==> config.mk <==
export PLATFORM = ihp-sg13g2
export DESIGN_NAME = arashi_wbuf
export DESIGN_NICKNAME = d
export VERILOG_FILES = /design/src/rtl/arashi_wbuf.sv
export SDC_FILE = /design/constraint.sdc
export NUM_CORES = 1
export LEC_CHECK = 0
export ABC_AREA = 1
export BUFFER_PORTS_ARGS = -buffer_cell sg13g2_buf_1
export CORE_MARGIN = 25
export CORE_UTILIZATION = 30
export CTS_BUF_LIST = sg13g2_buf_16
export CTS_CLUSTER_SIZE = 5
export DETAILED_ROUTE_END_ITERATION = 7
export PLACE_DENSITY = 0.5
export SETUP_SLACK_MARGIN = 0.5
export SYNTH_ARGS = -nofsm -noshare
export SYNTH_HDL_FRONTEND = slang
export SYNTH_SLANG_ARGS = --single-unit
==> constraint.sdc <==
create_clock -name clk -period 1.8 [get_ports clk]
set_input_delay 0.27 -clock clk [delete_from_list [all_inputs] [get_ports clk]]
set_output_delay 0.27 -clock clk [all_outputs]
set_load 0.01 [all_outputs]
==> src/rtl/arashi_wbuf.sv <==
// Multi-thread write buffer: a round-robin arbiter accepts one thread word per cycle
// into a circular FIFO that drains toward the cache over a valid/ack handshake.
module arashi_wbuf #(
    parameter int unsigned DATA_WIDTH       = 32,
    parameter int unsigned THREAD_NUM_WIDTH = 2,
    parameter int unsigned MEM_WIDTH        = 4
) (
    input  logic                                       clk,
    input  logic                                       rstn,
    input  logic [(1 << THREAD_NUM_WIDTH)-1:0]         w_ena,
    input  logic [DATA_WIDTH*(1 << THREAD_NUM_WIDTH)-1:0] data_in,
    output logic [(1 << THREAD_NUM_WIDTH)-1:0]         w_ready,
    output logic                                       mem_valid,
    output logic [DATA_WIDTH-1:0]                      mem2cache,
    input  logic                                       cache_ack,
    output logic [MEM_WIDTH-1:0]                       backlog
);

    localparam int unsigned THREAD_NUM = 1 << THREAD_NUM_WIDTH;
    localparam int unsigned DEPTH      = 1 << MEM_WIDTH;
    localparam logic [MEM_WIDTH-1:0] NO_MORE = MEM_WIDTH'(DEPTH - 1);

    logic [DATA_WIDTH-1:0]       mem [DEPTH];
    logic [MEM_WIDTH-1:0]        wptr;
    logic [MEM_WIDTH-1:0]        rptr;
    logic [THREAD_NUM_WIDTH-1:0] last_grant;
    logic [THREAD_NUM_WIDTH-1:0] grant_idx;
    logic [THREAD_NUM_WIDTH-1:0] cand;
    logic                        grant_vld;
    logic [THREAD_NUM-1:0]       eligible;
    logic [THREAD_NUM-1:0]       grant_oh;
    logic [DATA_WIDTH-1:0]       words [THREAD_NUM];
    logic                        full;
    logic                        accept;
    logic                        pop;

    for (genvar t = 0; t < THREAD_NUM; t++) begin : g_split
        assign words[t] = data_in[t*DATA_WIDTH +: DATA_WIDTH];
    end

    // A thread whose accept pulse is still high is masked to avoid a double write.
    assign eligible = w_ena & ~w_ready;

    // Round-robin search starting just after the last granted thread.
    always_comb begin
        grant_vld = 1'b0;
        grant_idx = '0;
        cand      = '0;
        for (int unsigned i = 1; i <= THREAD_NUM; i++) begin
            cand = last_grant + THREAD_NUM_WIDTH'(i);
            if (!grant_vld && eligible[cand]) begin
                grant_vld = 1'b1;
                grant_idx = cand;
            end
        end
    end

    assign grant_oh  = THREAD_NUM'(1) << grant_idx;
    assign backlog   = wptr - rptr;
    assign full      = (backlog == NO_MORE);
    assign mem_valid = (backlog != '0);
    assign mem2cache = mem[rptr];
    assign accept    = grant_vld & ~full;
    assign pop       = mem_valid & cache_ack;

    // Full blocks writes regardless of a same-cycle pop; no bypass in either direction.
    always_ff @(posedge clk) begin
        if (!rstn) begin
            wptr       <= '0;
            rptr       <= '0;
            last_grant <= THREAD_NUM_WIDTH'(THREAD_NUM - 1);
            w_ready    <= '0;
            for (int unsigned i = 0; i < DEPTH; i++) begin
                mem[MEM_WIDTH'(i)] <= '0;
            end
        end else begin
            if (accept) begin
                mem[wptr]  <= words[grant_idx];
                wptr       <= wptr + MEM_WIDTH'(1);
                last_grant <= grant_idx;
                w_ready    <= grant_oh;
            end else begin
                w_ready    <= '0;
            end
            if (pop) begin
                rptr <= rptr + MEM_WIDTH'(1);
            end
        end
    end

endmodule
==> ihp-sg13g2_excerpts/config.mk <==
# Excerpt of ihp-sg13g2/config.mk
# A value set with ?= is a default, which the design's own settings replace.
export DONT_USE_CELLS += \
sg13g2_lgcp_1 \
sg13g2_sighold \
sg13g2_slgcp_1 \
sg13g2_dfrbp_2
export IO_PLACER_V ?= Metal2
export IO_PLACER_H ?= Metal3
export MIN_ROUTING_LAYER    ?= Metal2
export MAX_ROUTING_LAYER    ?= Metal5
==> ihp-sg13g2_excerpts/tech.lef <==
# Excerpt of ihp-sg13g2/lef/sg13g2_tech.lef
LAYER Metal1
  TYPE ROUTING ;
  DIRECTION HORIZONTAL ;
  PITCH 0.42 ;
  WIDTH 0.16 ;
END Metal1
LAYER Metal2
  TYPE ROUTING ;
  DIRECTION VERTICAL ;
  PITCH 0.48 ;
  WIDTH 0.20 ;
END Metal2
LAYER Metal3
  TYPE ROUTING ;
  DIRECTION HORIZONTAL ;
  PITCH 0.42 ;
  WIDTH 0.20 ;
END Metal3
LAYER Metal4
  TYPE ROUTING ;
  DIRECTION VERTICAL ;
  PITCH 0.48 ;
  WIDTH 0.20 ;
END Metal4
LAYER Metal5
  TYPE ROUTING ;
  DIRECTION HORIZONTAL ;
  PITCH 0.42 ;
  WIDTH 0.20 ;
END Metal5
# Excerpt of ihp-sg13g2/lef/sg13g2_stdcell.lef
SITE CoreSite
  CLASS CORE ;
  SIZE 0.48 BY 3.78 ;
END CoreSite
==> ihp-sg13g2_excerpts/setRC.tcl <==
# Excerpt of ihp-sg13g2/setRC.tcl
# kohm/um and pF/um, for estimates until the routed wires are extracted.
set_layer_rc -layer Metal2 -resistance 2.53519E-03 -capacitance 1.69121E-04
set_layer_rc -layer Metal3 -resistance 1.54329E-03 -capacitance 1.82832E-04
set_layer_rc -layer Metal4 -resistance 6.31424E-04 -capacitance 1.66454E-04
set_layer_rc -layer Metal5 -resistance 6.84051E-04 -capacitance 8.57431E-05
set_wire_rc -signal -resistance 2.07259E-03 -capacitance 1.73072E-04
set_wire_rc -clock -resistance 2.48603E-03 -capacitance 1.44812E-04
==> ihp-sg13g2_excerpts/cells.lib <==
/* Parts of the Liberty data used for synthesis and timing (excerpt, values as in the source).
   Cells: for some kinds of gate, the type with the most instances after synthesis. It also covers
   part of the worst setup path after synthesis. Delay tables are given for some arcs of that path,
   cut to the rows and columns near its slews and loads. Further tables are examples, with their
   first few index points only. Everything else is left out. */
/* ihp-sg13g2/lib/sg13g2_stdcell_typ_1p20V_25C.lib */
library (sg13g2_stdcell_typ_1p20V_25C) {
  delay_model : table_lookup;
  capacitive_load_unit (1,pf);
  leakage_power_unit : "1pW";
  time_unit : "1ns";
  voltage_unit : "1V";
  input_threshold_pct_fall : 50;
  input_threshold_pct_rise : 50;
  nom_temperature : 25;
  nom_voltage : 1.2;
  output_threshold_pct_fall : 50;
  output_threshold_pct_rise : 50;
  slew_lower_threshold_pct_fall : 20;
  slew_lower_threshold_pct_rise : 20;
  slew_upper_threshold_pct_fall : 80;
  slew_upper_threshold_pct_rise : 80;
  operating_conditions (sg13g2_stdcell_typ_1p20V_25C) {
    process : 1;
    temperature : 25;
    voltage : 1.2;
  }
  lu_table_template (TIMING_DELAY_7x7ds1) {
    variable_1 : input_net_transition;
    variable_2 : total_output_net_capacitance;
  }
  power_lut_template (passive_POWER_7x1ds1) {
    variable_1 : input_transition_time;
  }
  cell (sg13g2_a21oi_1) {
    area : 9.072;
    cell_leakage_power : 114.477;
    pin (Y) {
      direction : "output";
      function : "!((A1*A2)+B1)";
    }
    pin (A1) {
      direction : "input";
      capacitance : 0.00301392;
    }
    pin (A2) {
      direction : "input";
      capacitance : 0.00304949;
    }
    pin (B1) {
      direction : "input";
      capacitance : 0.00287829;
    }
  }
  cell (sg13g2_buf_16) {
    area : 45.36;
    pin (X) {
      direction : "output";
      function : "A";
      timing () {
        related_pin : "A";
        timing_sense : positive_unate;
        timing_type : combinational;
        cell_fall (TIMING_DELAY_7x7ds1) {
          index_1 ("0.0186, 0.0966, 0.174");
          index_2 ("0.001, 0.3744, 0.624");
          values ( \
            "0.0631229, 0.12956, 0.165312", \
            "0.100157, 0.167888, 0.203552", \
            "0.124746, 0.194519, 0.230303" \
          );
        }
      }
    }
    pin (A) {
      direction : "input";
      capacitance : 0.0170499;
    }
  }
  cell (sg13g2_buf_8) {
    area : 23.5872;
    pin (X) {
      direction : "output";
      function : "A";
      timing () {
        related_pin : "A";
        timing_sense : positive_unate;
        timing_type : combinational;
        cell_fall (TIMING_DELAY_7x7ds1) {
          index_1 ("0.0186, 0.0966");
          index_2 ("0.001, 0.1872, 0.312");
          values ( \
            "0.0630408, 0.128584, 0.164302", \
            "0.100198, 0.166951, 0.202729" \
          );
        }
      }
    }
    pin (A) {
      direction : "input";
      capacitance : 0.00856578;
    }
  }
  cell (sg13g2_dfrbpq_1) {
    area : 48.9888;
    cell_leakage_power : 510.516;
    pin (Q) {
      direction : "output";
      function : "IQ";
    }
    pin (CLK) {
      direction : "input";
      capacitance : 0.00276968;
      internal_power () {
        rise_power (passive_POWER_7x1ds1) {
          index_1 ("0.0186, 0.0966");
          values ( \
            "0.0110468, 0.0106605" \
          );
        }
      }
    }
    pin (D) {
      direction : "input";
      capacitance : 0.00141962;
    }
    pin (RESET_B) {
      direction : "input";
      capacitance : 0.00508666;
    }
    ff (IQ,IQN) {
      clear : "RESET_B'";
      clocked_on : "CLK";
      next_state : "D";
    }
  }
  cell (sg13g2_inv_1) {
    area : 5.4432;
    cell_leakage_power : 63.0032;
    pin (Y) {
      direction : "output";
      function : "!(A)";
    }
    pin (A) {
      direction : "input";
      capacitance : 0.00286745;
    }
  }
  cell (sg13g2_nand2_1) {
    area : 7.2576;
    pin (Y) {
      direction : "output";
      function : "!(A*B)";
      timing () {
        related_pin : "A";
        timing_sense : negative_unate;
        timing_type : combinational;
        cell_fall (TIMING_DELAY_7x7ds1) {
          index_1 ("0.0186, 0.0966, 0.174");
          index_2 ("0.001, 0.0234");
          values ( \
            "0.0301493, 0.124142", \
            "0.0529312, 0.165599", \
            "0.0657727, 0.201198" \
          );
        }
      }
    }
    pin (A) {
      direction : "input";
      capacitance : 0.00288593;
    }
    pin (B) {
      direction : "input";
      capacitance : 0.00297812;
    }
  }
  cell (sg13g2_nand2_2) {
    area : 10.8864;
    pin (Y) {
      direction : "output";
      function : "!(A*B)";
      timing () {
        related_pin : "A";
        timing_sense : negative_unate;
        timing_type : combinational;
        cell_rise (TIMING_DELAY_7x7ds1) {
          index_1 ("0.0186, 0.0966");
          index_2 ("0.001, 0.0468, 0.078");
          values ( \
            "0.0204448, 0.0866931, 0.130066", \
            "0.0389719, 0.129352, 0.17423" \
          );
        }
      }
    }
    pin (A) {
      direction : "input";
      capacitance : 0.00559162;
    }
    pin (B) {
      direction : "input";
      capacitance : 0.00571313;
    }
  }
  cell (sg13g2_nand3_1) {
    area : 9.072;
    cell_leakage_power : 87.1848;
    pin (Y) {
      direction : "output";
      function : "!(A*B*C)";
    }
    pin (A) {
      direction : "input";
      capacitance : 0.00287977;
    }
    pin (B) {
      direction : "input";
      capacitance : 0.00300949;
    }
    pin (C) {
      direction : "input";
      capacitance : 0.00297917;
    }
  }
  cell (sg13g2_nor2_2) {
    area : 10.8864;
    pin (Y) {
      direction : "output";
      function : "!(A+B)";
      timing () {
        related_pin : "B";
        timing_sense : negative_unate;
        timing_type : combinational;
        cell_rise (TIMING_DELAY_7x7ds1) {
          index_1 ("0.0186, 0.0966, 0.174");
          index_2 ("0.001, 0.0234");
          values ( \
            "0.0310609, 0.0993172", \
            "0.0515849, 0.133242", \
            "0.062146, 0.161613" \
          );
        }
      }
    }
    pin (A) {
      direction : "input";
      capacitance : 0.00580332;
    }
    pin (B) {
      direction : "input";
      capacitance : 0.00560432;
    }
  }
  cell (sg13g2_o21ai_1) {
    area : 9.072;
    cell_leakage_power : 126.64;
    pin (Y) {
      direction : "output";
      function : "!((A1+A2)*B1)";
      timing () {
        related_pin : "A2";
        timing_sense : negative_unate;
        timing_type : combinational;
        cell_rise (TIMING_DELAY_7x7ds1) {
          index_1 ("0.0186, 0.0966, 0.174");
          index_2 ("0.001, 0.0234");
          values ( \
            "0.0584838, 0.216364", \
            "0.0878974, 0.251992", \
            "0.108542, 0.286795" \
          );
        }
      }
    }
    pin (A1) {
      direction : "input";
      capacitance : 0.00337155;
    }
    pin (A2) {
      direction : "input";
      capacitance : 0.0033406;
    }
    pin (B1) {
      direction : "input";
      capacitance : 0.00320963;
    }
  }
}
The excerpt's cells in the synthesized netlist
{ "synth_cell_usage": {"columns": ["lib_cell", "n", "total_area_um2"], "rows": [
  ["nand3_1", 899, 8155.7],
  ["nand2_1", 667, 4840.8],
  ["dfrbpq_1", 530, 25964.1],
  ["nand2_2", 530, 5769.8],
  ["inv_1", 220, 1197.5],
  ["a21oi_1", 177, 1605.7],
  ["o21ai_1", 171, 1551.3],
  ["buf_8", 120, 2830.5],
  ["buf_16", 77, 3492.7],
  ["nor2_2", 5, 54.4],
  ["types not in the excerpt (23)", 463, 4461.3],
  ["all cells", 3859, 59923.8]
]} }

Worst setup path after synthesis, arc by arc
Ideal clock, no wire load.
{ "synth_path_start": {"kind": "input to register", "input_arrival_ns": 0.2700} }
{ "synth_arcs": {"columns": ["lib_cell", "pins", "edge_in_out", "input_slew_ns", "output_load_pF", "arc_delay_ns", "t_out_ns"], "rows": [
  ["nand2_2", "B -> Y", "rise -> fall", 0.0000, 0.0032, 0.0324, 0.3024],
  ["o21ai_1", "A2 -> Y", "fall -> rise", 0.0250, 0.0118, 0.1370, 0.4394],
  ["nand2_1", "A -> Y", "rise -> fall", 0.1508, 0.0055, 0.0878, 0.5271],
  ["nand2_2", "A -> Y", "fall -> rise", 0.0661, 0.0059, 0.0405, 0.5676],
  ["nor2_1", "B -> Y", "rise -> fall", 0.0348, 0.0055, 0.0377, 0.6053],
  ["nor2_2", "B -> Y", "fall -> rise", 0.0353, 0.0057, 0.0503, 0.6556],
  ["nand2_2", "A -> Y", "rise -> fall", 0.0444, 0.0139, 0.0650, 0.7206],
  ["nand2_2", "A -> Y", "fall -> rise", 0.0570, 0.0087, 0.0427, 0.7633],
  ["buf_8", "A -> X", "rise -> rise", 0.0391, 0.0435, 0.0825, 0.8458],
  ["buf_16", "A -> X", "rise -> rise", 0.0357, 0.0740, 0.0787, 0.9245],
  ["buf_16", "A -> X", "rise -> rise", 0.0329, 0.0571, 0.0740, 0.9985],
  ["nand2b_2", "B -> Y", "rise -> fall", 0.0287, 0.0028, 0.0344, 1.0330],
  ["nand3_1", "A -> Y", "fall -> rise", 0.0253, 0.0057, 0.0413, 1.0743],
  ["nand2_2", "A -> Y", "rise -> fall", 0.0465, 0.0084, 0.0528, 1.1270],
  ["buf_8", "A -> X", "fall -> fall", 0.0422, 0.0498, 0.0915, 1.2186],
  ["buf_16", "A -> X", "fall -> fall", 0.0347, 0.0550, 0.0804, 1.2990],
  ["nand2_2", "A -> Y", "fall -> rise", 0.0267, 0.0031, 0.0255, 1.3245],
  ["nand2_1", "B -> Y", "rise -> fall", 0.0212, 0.0014, 0.0377, 1.3622]
]} }
{ "synth_path_end": {"arrival_time_ns": 1.3622, "required_ns": 1.6800, "slack_ns": 0.3178} }

==> results.md <==
- Run status: complete, but fails checks
- Failing checks: max-fanout violations, negative setup slack
- RSZ-0062 raised after global routing: yes
- Xor and xnor area share after synthesis: 0.194%
- Power per cell area: 831 nW/um^2
- Synth unique cells: 33
- Final hold violations: 0
- Fmax: 530 MHz
- Pin count of the biggest net entering global routing: 17
- Setup violators final: 24
- Setup Skew: 0.0155 ns
- Starting Density: 30.4%
- Most common cell in the netlist: nand3_1
- Startpoint Class: flop
- Hold Crit Class: primary input to flop
- Critical path type: flop to primary output
- Tot GR Track Use: 8.28%
- Reg clk slew, reported paths: 0.02 ns
- TritonCTS clock tree: done
- Mux contribution to synthesized area: 0%
- Crit-path max FO: 7
- Share of Yosys cell area claimed by the top area cell type: 43.3%
- FP Rows: 117
- Hpwl dp: 120000 um
- # diodes: 0
- I/O pin count: 176
- Critical path arrival: 1.62 ns
- Wire length per cell: 31.4 um
- Core area: 197000 sq um
- Cts hold-fix bufs: 0
- GRT overflow: 0
- Tmin final: 1.89 ns
- Total design power: 69.4 mW
- Area grow syn2layout: 39.2%
- Crit. End Element: primary output
- Hold slack: 0.246 ns
- 1st-pass router iterations: 5
- Via-to-Cell Ratio: 5.53
- Compound-Gate Fraction of Synth Area: 5.48%
- Max-fanout violation count: 1
- Final WS setup: -0.0873 ns
- Sequential area share after synthesis: 43.3%
- Number of buffers created by CTS: 123
- Slew @ Worst Pin: 0.283 ns
- Largest family of logic cells by synthesized area: simple AND/OR/NAND/NOR gates
- Clock network power share: 21.4%
- Share of layout cells above drive strength 1: 33.2%
- Pre-CTS setup slack: -0.257 ns
- Worst hold path startpoint: rstn
- Synth cell count leaders: nand3_1 (899), nand2_1 (667), dfrbpq_1 (530), nand2_2 (530), inv_1 (220)
- Mapped Cells: 3859
- Yosys top cell by area: dfrbpq_1
- Simple-Gate Fraction of Synth Area: 35.4%
- DRC violations left: 0
- Die area: 247000 sq um
- Max VDD drop: 34700 uV
- Worst skew pair latency: 0.36 ns
- Seq pwr share: 26.1%
- Final Wtd Congestion: 0.534
- Final Max Tran Viols: 0
- Starting DRT DRC Count: 1517
- Pint: 48.2 mW
- Relative slew margins: 88.7%
- Psw: 21.1 mW
- Final ANT Viol Nets: 0
- Period utilization: 105%
- Crit path required time: 1.53 ns
- Syn. warnings: 1
- Setup tns final: -0.769 ns
- Number of synthesized register bits: 530
- Max_cap viols: 0
- Via Count: 28700
- Die Y-Extent: 497 um
- First-pass GRT wire length: 233000 um
- Reg-to-Reg Start: last_grant[0]$_SDFFE_PN1P_
- Dominant synthesized flop cell: dfrbpq_1
- Longest Clk Path Bufs: 3
- Leak: 7870 nW
- Port bufs: 175
- CTS root buf: buf_16
- Antenna violations before repair: 0
- Fin util: 42.3%
- Vias in the first global route: 29300
- Final Net Count: 5317
- TAP cells: 0
- Syn Area/Cell: 15.5 sq um
- Combinational share of power: 52.5%
- CTS sink count: 530
- Die width: 497 um
- Final wirelength: 163000 um
- Mapped cell area: 59900 sq um
- CTS H-tree lvls: 4
- Synth top area cells: dfrbpq_1 (43%), nand3_1 (14%), nand2_2 (9.6%), nand2_1 (8.1%), buf_16 (5.8%)
- Net Sw Frac: 30.5%
-- repair_timing --
action,CTS,global route
pin swaps,204,290
setup endpoints to repair,566,567
gates resized for setup,497,481
setup buffers,82,75
-- logic make-up (layout without fill, tap and decap cells) --
kind of cell           count (synthesis)  in the layout
AND/OR/NAND/NOR                     2336           2336
buffers and inverters                625           1429
flip-flops                           530            530
AO/OA/AOI/OAI                        359            359
XOR/XNOR                               8              8
other                                  1            530
-- routing by layer --
layer	GRT usage (%)	part of all wire, %	routed length, um	up-vias
Metal1	-	-	-	15100
Metal2	19.5	52	84400	13100
Metal3	14.1	46	75100	451
Metal4	0.0365	2.1	3420	7
Metal5	0	0.050	81	-
-- critical path, stage by stage, from the launching register on --
cell and delay, ns:
dfrbpq_2 0.25, buf_8 0.11, buf_16 0.08, buf_16 0.08, buf_8 0.07, nand2b_1 0.08, nand3_1 0.07, nand3_1 0.11
nand3_1 0.07, buf_4 0.11, nand2_2 0.06, buf_8 0.09, buf_8 0.07
-- metrics by stage --
step | std cells | instance area [sq um]
floorplan | 4388 | 63900
global placement | 4897 | 68400
detailed placement | 4900 | 68400
CTS | 5117 | 79500
global route | 5192 | 83400
finish | 5192 | 83400
-- power by group through the flow --
stage / Combinational (mW) / Sequential (mW) / Clock, mW
5_1_grt: 38.7 / 18.2 / 15.5
3_3_place_gp: 24.4 / 18.2 / 0
2_1_floorplan: 18.7 / 18.0 / 0
6_report: 36.4 / 18.1 / 14.9
3_5_place_dp: 24.4 / 18.2 / 0
4_1_cts: 31.4 / 18.1 / 15.0
-- final cells by class --
class | count | area, sq um
Clock inverter | 6 | 32.7
Inverter | 243 | 1750
Timing Repair Buffer | 1051 | 20000
Sequential cell | 530 | 26000
Multi-Input combinational cell | 2703 | 26000
Tie cell | 530 | 3850
Clock buffer | 129 | 5850
Fill cell | 12000 | 114000
-- registers in the layout (all words and copies together), names as in the netlist, named ones only --
register / cells
rptr: 4
wptr: 4
mem: 512
w_ready: 4
last_grant: 2
-- cell usage in the layout (no fill, tap or decap), drive strengths merged, types with 6 or more instances in the layout --
master	instances
buf	1180
nand3b	32
nand2b	160
nand3	899
tiehi	530
o21ai	171
nor3	7
nand2	1197
and2	16
nor2	19
a21oi	178
a22oi	9
dfrbpq	530
xnor2	6
inv	249
-- path summary, 6_finish.rpt --
check,endpoint,slack (ns),depth (start not counted)
worst max-delay path,mem2cache[7],-0.09,12
worst min-delay path,mem[8][20]$_SDFFCE_PN0P_,0.25,3
worst max register to register,mem[2][7]$_SDFFCE_PN0P_,0.02,17
worst min register to register,mem[8][23]$_SDFFCE_PN0P_,0.29,2
No activity file was read; power rests on OpenSTA's default activity.
